--- src/rtl/serial_add_sequencer_if.sv ---
// serial_add_sequencer_if: start/busy handshake, operands and result bundle
interface serial_add_sequencer_if #(
    parameter int NUM_BITS = 8
);
    logic                start;
    logic [NUM_BITS-1:0] a;
    logic [NUM_BITS-1:0] b;
    logic                carry_in;
    logic                busy;
    logic                done;
    logic [NUM_BITS-1:0] sum;
    logic                carry_out;
    logic                overflow;
    modport master (output start, a, b, carry_in, input busy, done, sum, carry_out, overflow);
    modport slave (input start, a, b, carry_in, output busy, done, sum, carry_out, overflow);
endinterface

--- src/rtl/serial_add_sequencer.sv ---
// serial_add_sequencer: bit-serial adder driving one adder_1bit cell, LSB first
module adder_1bit (
    input  logic a,
    input  logic b,
    input  logic carry_in,
    output logic sum,
    output logic carry_out
);
    assign sum       = a ^ b ^ carry_in;
    assign carry_out = (a & b) | (carry_in & (a ^ b));
endmodule

module serial_add_sequencer #(
    parameter int NUM_BITS = 8
) (
    input logic clk,
    input logic rst,
    serial_add_sequencer_if.slave bus
);
    localparam int CW = $clog2(NUM_BITS) + 1;
    localparam logic [CW-1:0] LAST = CW'(NUM_BITS - 1);
    typedef enum logic [1:0] {IDLE, ADD, DONE} state_t;
    state_t              state_q, state_d;
    logic [CW-1:0]       count_q, count_d;
    logic [NUM_BITS-1:0] shift_a_q, shift_a_d;
    logic [NUM_BITS-1:0] shift_b_q, shift_b_d;
    logic [NUM_BITS-1:0] acc_q, acc_d;
    logic                carry_q, carry_d;
    logic                msb_carry_q, msb_carry_d;
    logic                cell_sum, cell_carry;
    adder_1bit u_cell (
        .a         (shift_a_q[0]),
        .b         (shift_b_q[0]),
        .carry_in  (carry_q),
        .sum       (cell_sum),
        .carry_out (cell_carry)
    );
    // Result and carry registers hold their value from DONE until the next accepted start.
    assign bus.busy      = state_q == ADD;
    assign bus.done      = state_q == DONE;
    assign bus.sum       = acc_q;
    assign bus.carry_out = carry_q;
    assign bus.overflow  = msb_carry_q ^ carry_q;
    // Next-state: load on accepted start, one bit per cycle in ADD, single DONE cycle.
    always_comb begin
        state_d     = state_q;
        count_d     = count_q;
        shift_a_d   = shift_a_q;
        shift_b_d   = shift_b_q;
        acc_d       = acc_q;
        carry_d     = carry_q;
        msb_carry_d = msb_carry_q;
        case (state_q)
            IDLE: if (bus.start) begin
                state_d     = ADD;
                shift_a_d   = bus.a;
                shift_b_d   = bus.b;
                carry_d     = bus.carry_in;
                count_d     = '0;
                acc_d       = '0;
                msb_carry_d = 1'b0;
            end
            ADD: begin
                acc_d     = {cell_sum, acc_q[NUM_BITS-1:1]};
                carry_d   = cell_carry;
                shift_a_d = shift_a_q >> 1;
                shift_b_d = shift_b_q >> 1;
                count_d   = count_q + CW'(1);
                if (count_q == LAST) begin
                    state_d     = DONE;
                    msb_carry_d = carry_q;
                end
            end
            default: state_d = IDLE;
        endcase
    end
    // State registers; reset aborts any operation in flight.
    always_ff @(posedge clk or posedge rst) begin
        if (rst) begin
            state_q     <= IDLE;
            count_q     <= '0;
            shift_a_q   <= '0;
            shift_b_q   <= '0;
            acc_q       <= '0;
            carry_q     <= 1'b0;
            msb_carry_q <= 1'b0;
        end else begin
            state_q     <= state_d;
            count_q     <= count_d;
            shift_a_q   <= shift_a_d;
            shift_b_q   <= shift_b_d;
            acc_q       <= acc_d;
            carry_q     <= carry_d;
            msb_carry_q <= msb_carry_d;
        end
    end
endmodule

--- src/flat_wrapper.sv ---
// flat-port wrapper written by rule: the top's interface ports become plain ports
module serial_add_sequencer_flat 
#(
    parameter int NUM_BITS = 8
)
  (clk, rst, bus_start, bus_a, bus_b, bus_carry_in, bus_busy, bus_done, bus_sum, bus_carry_out, bus_overflow);
  serial_add_sequencer_if #(.NUM_BITS(NUM_BITS)) bus_i ();
  input logic clk;
  input logic rst;
  input wire logic [$bits(bus_i.start)-1:0] bus_start;
  input wire logic [$bits(bus_i.a)-1:0] bus_a;
  input wire logic [$bits(bus_i.b)-1:0] bus_b;
  input wire logic [$bits(bus_i.carry_in)-1:0] bus_carry_in;
  output wire logic [$bits(bus_i.busy)-1:0] bus_busy;
  output wire logic [$bits(bus_i.done)-1:0] bus_done;
  output wire logic [$bits(bus_i.sum)-1:0] bus_sum;
  output wire logic [$bits(bus_i.carry_out)-1:0] bus_carry_out;
  output wire logic [$bits(bus_i.overflow)-1:0] bus_overflow;
  assign bus_i.start = bus_start;
  assign bus_i.a = bus_a;
  assign bus_i.b = bus_b;
  assign bus_i.carry_in = bus_carry_in;
  assign bus_busy = bus_i.busy;
  assign bus_done = bus_i.done;
  assign bus_sum = bus_i.sum;
  assign bus_carry_out = bus_i.carry_out;
  assign bus_overflow = bus_i.overflow;
  serial_add_sequencer #(.NUM_BITS(NUM_BITS)) u_core (.clk(clk), .rst(rst), .bus(bus_i));
endmodule
--- config.mk ---
export PLATFORM = asap7
export DESIGN_NAME = serial_add_sequencer_flat
export DESIGN_NICKNAME = d
export VERILOG_FILES = /design/src/rtl/serial_add_sequencer_if.sv /design/src/rtl/serial_add_sequencer.sv /design/src/flat_wrapper.sv
export SDC_FILE = /design/constraint.sdc
export NUM_CORES = 1
export LEC_CHECK = 0
export BUFFER_PORTS_ARGS = -buffer_cell BUFx2_ASAP7_75t_R
export CAP_MARGIN = 20
export CORE_ASPECT_RATIO = 1.75
export CORE_MARGIN = 1
export CORE_UTILIZATION = 30
export CORNER = TC
export DETAILED_ROUTE_END_ITERATION = 10
export PLACE_DENSITY = 0.61
export SLEW_MARGIN = 10
export SYNTH_ARGS = -nofsm -noshare
export SYNTH_HDL_FRONTEND = slang
export SYNTH_SLANG_ARGS = --single-unit
--- constraint.sdc ---
# times in ps, capacitances in fF
create_clock -name clk -period 540 [get_ports clk]
set_clock_uncertainty 10 [all_clocks]
set_input_delay 27 -clock clk [delete_from_list [all_inputs] [get_ports clk]]
set_output_delay 27 -clock clk [all_outputs]
set_load 1 [all_outputs]
After elaboration in Yosys (flattened, before gate mapping)
Cells that the tools add are included.
{"block": "classes", "bitwise": 6, "eq_ne": 5, "reduce_logical": 5, "muxes": 16, "n_addsub": 1}
{"op": "8-bit case mux with 2 select lines", "count": 3}
{"op": "8-bit two-way mux", "count": 3}
{"op": "4-bit case mux with 2 select lines", "count": 1}
{"op": "4-bit by 1-bit adder with 4-bit output, second input constant", "count": 1}
{"op": "4-bit by 3-bit equality test with 1-bit output, second input constant", "count": 1}
{"op": "2-bit two-way mux", "count": 2}
{"op": "4-bit two-way mux", "count": 1}
{"op": "1-bit case mux with 2 select lines", "count": 2}
{"op": "2-bit case mux with 2 select lines", "count": 1}
{"op": "2-bit AND reduction", "count": 2}
{"op": "1-bit two-way mux", "count": 3}
{"op": "3-bit AND reduction", "count": 1}
{"op": "1-bit XOR", "count": 3}
{"op": "1-bit bitwise AND", "count": 2}
{"op": "2-bit by 1-bit equality test with 1-bit output, second input constant", "count": 1}
{"op": "2-bit equality test, second input constant", "count": 1}
{"op": "2-bit logical NOT", "count": 1}
{"op": "2-bit by 1-bit inequality test with 1-bit output, second input constant", "count": 1}
{"op": "2-bit inequality test, second input constant", "count": 1}
{"op": "2-bit nonzero test", "count": 1}
{"op": "1-bit bitwise OR", "count": 1}
{"block": "totals", "in_bits": 20, "elab_cells": 40, "output_inout_bits": 12, "register_bits": 32}

Longest topological paths before layout
{"block": "depth", "depth_word": 4, "depth_mapped": 7, "ltp_nobuf": 5}

Hierarchy
A second synthesis with hierarchy kept.
{"block": "unflattened", "hier_cells": 164, "hier_area_um2": 24.480}
{"module": "serial_add_sequencer", "seq_area_each_um2": 12.131, "area_per_inst_um2": 24.130, "instances": 1, "cells_each": 161}
{"module": "adder_1bit", "seq_area_each_um2": 0.000, "area_per_inst_um2": 0.350, "instances": 1, "cells_each": 3}

Least setup slack after synthesis
Ideal clock, no wire load.
{"block": "synth_timing", "path_kind": "register to register", "startpoint": "register u_core.state_q[1]", "endpoint": "register u_core.shift_a_q[3]", "path_buffers": 1, "path_stages_with_launch": 6, "setup_ps": 25.9, "period_less_slack_ps": 248.6, "required_ps": 504.1, "slack_ps": 291.4, "t_arrival_ps": 212.7, "cell_sequence": "DFFASRHQNx1 > INVx3 > BUFx3 > OR3x1 > OA211x2 > AOI21x1"}
{"block": "synth_between", "elab_chain_len": 3, "word_cells_on_any_way": 6, "classes_between": "2 x eq/ne; 1 x mux; 3 x reduce/logical"}
{"element": "from (decl)", "line": "serial_add_sequencer.sv:23", "source": "state_t state_q, state_d;"}
{"element": "from (signal assigned)", "line": "serial_add_sequencer.sv:88", "source": "state_q <= state_d;"}
{"element": "2-bit by 1-bit equality test with 1-bit output or 2-bit logical NOT (tied branches)", "line": "serial_add_sequencer.sv:53", "source": "case (state_q)"}
{"element": "2-bit nonzero test (no source line) or 2-bit inequality test (tied branches)"}
{"element": "2-bit AND reduction (no source line)"}
{"element": "to (signal assigned)", "line": "serial_add_sequencer.sv:90", "source": "shift_a_q <= shift_a_d;"}
{"element": "to (decl)", "line": "serial_add_sequencer.sv:25", "source": "logic [NUM_BITS-1:0] shift_a_q, shift_a_d;"}
Parallel ways exist; a longest one is shown, timed or not.
A chain may end at the register's enable or synchronous reset.

Worst setup path in the final report
{"block": "layout_timing", "startpoint": "register u_core.state_q[0]", "endpoint": "register u_core.acc_q[0], in the netlist u_core.bus.sum[0]"}
{"block": "layout_between", "elab_chain_len": 3, "word_cells_on_any_way": 6, "classes_between": "2 x eq/ne; 1 x mux; 3 x reduce/logical"}
{"element": "2-bit by 1-bit equality test with 1-bit output or 2-bit logical NOT (tied branches)", "line": "serial_add_sequencer.sv:53"}
{"element": "2-bit nonzero test (no source line) or 2-bit inequality test (tied branches)"}
{"element": "2-bit AND reduction (no source line)"}
{"element": "to (signal assigned)", "line": "serial_add_sequencer.sv:84", "source": "acc_q <= '0;"}
{"element": "to (signal assigned)", "line": "serial_add_sequencer.sv:92", "source": "acc_q <= acc_d;"}
{"element": "to (decl)", "line": "serial_add_sequencer.sv:27", "source": "logic [NUM_BITS-1:0] acc_q, acc_d;"}
Parallel ways exist; a longest one is shown, timed or not.

==> out/qor.yml <==
result_of_the_run: "finished, final reports clean"
cts.path.max_buffers: 2
core-area_sq_um: 78.4
ioPinCount: 32
power_frac_comb_pct: 49.5
ant_nets: 0
clock-sinks: 32
h-tree-depth: 2
drcViolationCount: 0
setup-tns-final_ps: 0
count_of_fill_cells_added_during_filler_insertion: 418
route.vias.total: 1749
routed_wire_length_um: 486
flow.area_growth_from_synthesis_pct: 29.0
max_freq_mhz: 2770
initialDrtViolationCount: 53
wl_m2_um: 161
max_transition_viols_final: 0
grt_setup_unrepaired: "false"
final_util_pct: 39.7
yosysUniqueCellTypes: 27
timing.final.hold_violations: 0
hold_class: "in2reg"
synth.avg_cell_area_sq_um: 0.149
critical-path-top-delay-family: "compound AO/OA/AOI/OAI gates"
synth_seq_cells: 32
grt_max_degree: 33
critPathArrivalTime_ps: 388
swShare_pct: 38.5
detail_route.vias_per_cell: 5.40
globalRouteTotalUtil_pct: 5.14
critPathMaxFanout: 25
hpwl_after_detailed_placement_um: 339
timing.max_cap.violations: 0
layout.area.seq_sq_um: 12.1
floorplan.die.width_um: 8.78
cts.clk_slew.worst_paths_ps: 23
drt_first_pass_iters: 4
worst-path-buf-inv: 1
antenna_cells: 0
fp-row-count: 43
cts_inserted_buffers: 5
power.ir.vdd_worst_mv: 2.11
required_ps: 567
worstMarginPinSlew_ps: 220
syn-instance-count: 162
critical_path.endpoint_type: "register"
multi_input_gate_area_sq_um: 9.07
crit_type: "reg2reg"
routed-wl-m4_um: 38
netlist_area_sq_um: 24.1
initial_utilization_pct: 30.8
final_replace_weighted_congestion: 0.500
post_cts_resize_count: 0
tritoncts_clock_tree: "done"
p_leak_uw: 0.0183
buffer_type_at_the_clock_tree_root: "BUFx4"
worst_setup_path_start_kind: "register"
m3_length_um: 255
finalPower_uw: 385
die_area_sq_um: 122
grt_pass1_wl_um: 786
first_global_vias: 1746
chipHeight_um: 13.9
hold_slack_ps: 1.59
clock_latency_ps: 56
setup_violations: 0
worstPathCellList: "INVx8 > OAI21x1 > AO32x1"
min_period_ps: 361
switchingPower_uw: 148
grt.overflow.total: 0
synth-seq-area-share_pct: 50.3
final_layout_size_suffix_gt1_share_pct: 33.6
seq_power_share_pct: 36.9
relSlewSlack_pct: 31.1
post_drt_wl_per_cell_um: 1.50
power.share.clock_pct: 13.6
crit_slowest_cell: "DFFASRHQNx1"
timing.critical_path.slowest_cell_delay_ps: 134
internal-power_uw: 237
final.period_utilization_pct: 66.9
total_power_per_unit_cell_area_nw_per_um2: 12400
synth-warning-count: 1
io_buffer_count: 31
num-nets-final: 258
## metrics by stage
step | worst slack, ps | instance area (sq um) | std cells
6_report | 179 | 31.1 | 324
5_1_grt | 162 | 31.1 | 324
4_1_cts | 177 | 31.0 | 323
3_5_place_dp | 176 | 29.2 | 302
3_3_place_gp | 176 | 29.2 | 302
2_1_floorplan | 291 | 25.5 | 193
## cell type report
| class | count | area share (%) |
|---|---|---|
| repair buffers | 46 | 10.8 |
| clock inverters | 2 | 0.516 |
| clock buffers | 6 | 2.30 |
| tie cells | 32 | 4.50 |
| multi-input cells | 84 | 29.2 |
| flip-flops and latches | 32 | 39.0 |
| well taps | 86 | 8.06 |
| inverters | 36 | 5.63 |
## per-layer routing
metal | share of wire (%) | global-route usage [%]
M3 | 52 | 11.0
M2 | 33 | 9.43
M5 | 6.2 | 2.98
M6 | 0 | 0
M7 | 0 | 0
M4 | 7.8 | 1.69
## flip-flops by register name, indices dropped and copies added, names as in the netlist
| register | flops |
|---|---|
| u_core.shift_b_q | 8 |
| u_core.count_q | 4 |
| u_core.shift_a_q | 8 |
| u_core.bus.sum | 8 |
| u_core.bus.carry_out | 1 |
| u_core.msb_carry_q | 1 |
| u_core.state_q | 2 |
## synth_stat cells
| library cell | instances | area share (%) |
|---|---|---|
| XOR2x2 | 1 | 0.67 |
| BUFx6f | 1 | 0.60 |
| AO32x1 | 8 | 3.9 |
| AO221x1 | 1 | 0.60 |
| OAI21x1 | 4 | 1.9 |
| INVx3 | 1 | 0.30 |
| BUFx12f | 2 | 2.2 |
| NOR2x1 | 4 | 1.5 |
| AO22x1 | 1 | 0.54 |
| OA21x2 | 4 | 1.7 |
| AND2x2 | 2 | 0.73 |
| INVx1 | 33 | 6.0 |
| INVx8 | 1 | 0.60 |
| OAI22x1 | 1 | 0.60 |
| AOI21x1 | 16 | 7.7 |
| BUFx2 | 5 | 1.5 |
| NAND2x2 | 1 | 0.60 |
| INVx4 | 1 | 0.36 |
| FAx1 | 1 | 0.85 |
| AND3x1 | 5 | 1.8 |
| OR3x1 | 15 | 5.4 |
| OA211x2 | 15 | 7.3 |
| NAND2x1 | 1 | 0.36 |
| TIEHIx1 | 1 | 0.18 |
| AO21x1 | 4 | 1.5 |
| DFFASRHQNx1 | 32 | 50 |
| BUFx3 | 1 | 0.36 |
## repair_timing
item	CTS	global route
setup buffers	0	0
endpoints found under the hold margin	44	1
hold buffers	13	1
## path summary, 6_finish.rpt
| path | from | to | slack (ps) | depth (start not counted) |
|---|---|---|---|---|
| setup / recovery | u_core.state_q[0] | u_core.bus.sum[0] | 179 | 3 |
| hold / removal | bus_b[0] | u_core.shift_b_q[0] | 2 | 4 |
| setup reg to reg | u_core.state_q[0] | u_core.bus.sum[0] | 179 | 3 |
| hold reg to reg | u_core.shift_b_q[6] | u_core.shift_b_q[6] | 47 | 1 |
| max in group asynchronous | rst | u_core.bus.sum[7] | 479 | 4 |
| min in group asynchronous | rst | u_core.shift_a_q[6] | 11 | 4 |
## tightest hold or removal path: cells and delay by family
kind	cells	cell delay (ps)
buffers and inverters	2	22
AO/OA/AOI/OAI	2	33
## cells by family after synthesis
kind of cell | count (synthesis) | share of synthesized area [%]
AO/OA/AOI/OAI | 54 | 25.7
XOR/XNOR | 1 | 0.665
adder cells (fa/ha/maj) | 1 | 0.846
buffers and inverters | 45 | 11.9
flip-flops | 32 | 50.3
other | 1 | 0.181
AND/OR/NAND/NOR | 28 | 10.4
## cells in the final DEF, fill, tap and decap left out, types with 2 or more instances in the layout
master / n
DFFASRHQNx1: 32
AO21x1: 4
TIEHIx1: 32
AND3x1: 5
OA211x2: 15
INVx4: 2
AO32x1: 8
NOR2x1: 4
OAI21x1: 4
AND2x2: 2
OA21x2: 4
BUFx2: 45
BUFx4: 5
INVx3: 2
OR3x1: 15
AOI21x1: 16
INVx1: 33
## power by group through the flow
stage	clock network [uW]	registers, uW	logic [uW]
2_1_floorplan	0	134	181
3_3_place_gp	0	144	189
3_5_place_dp	0	144	190
4_1_cts	53.3	142	192
5_1_grt	55.4	145	201
6_report	52.4	142	190
Power figures use the tool's default switching activity.
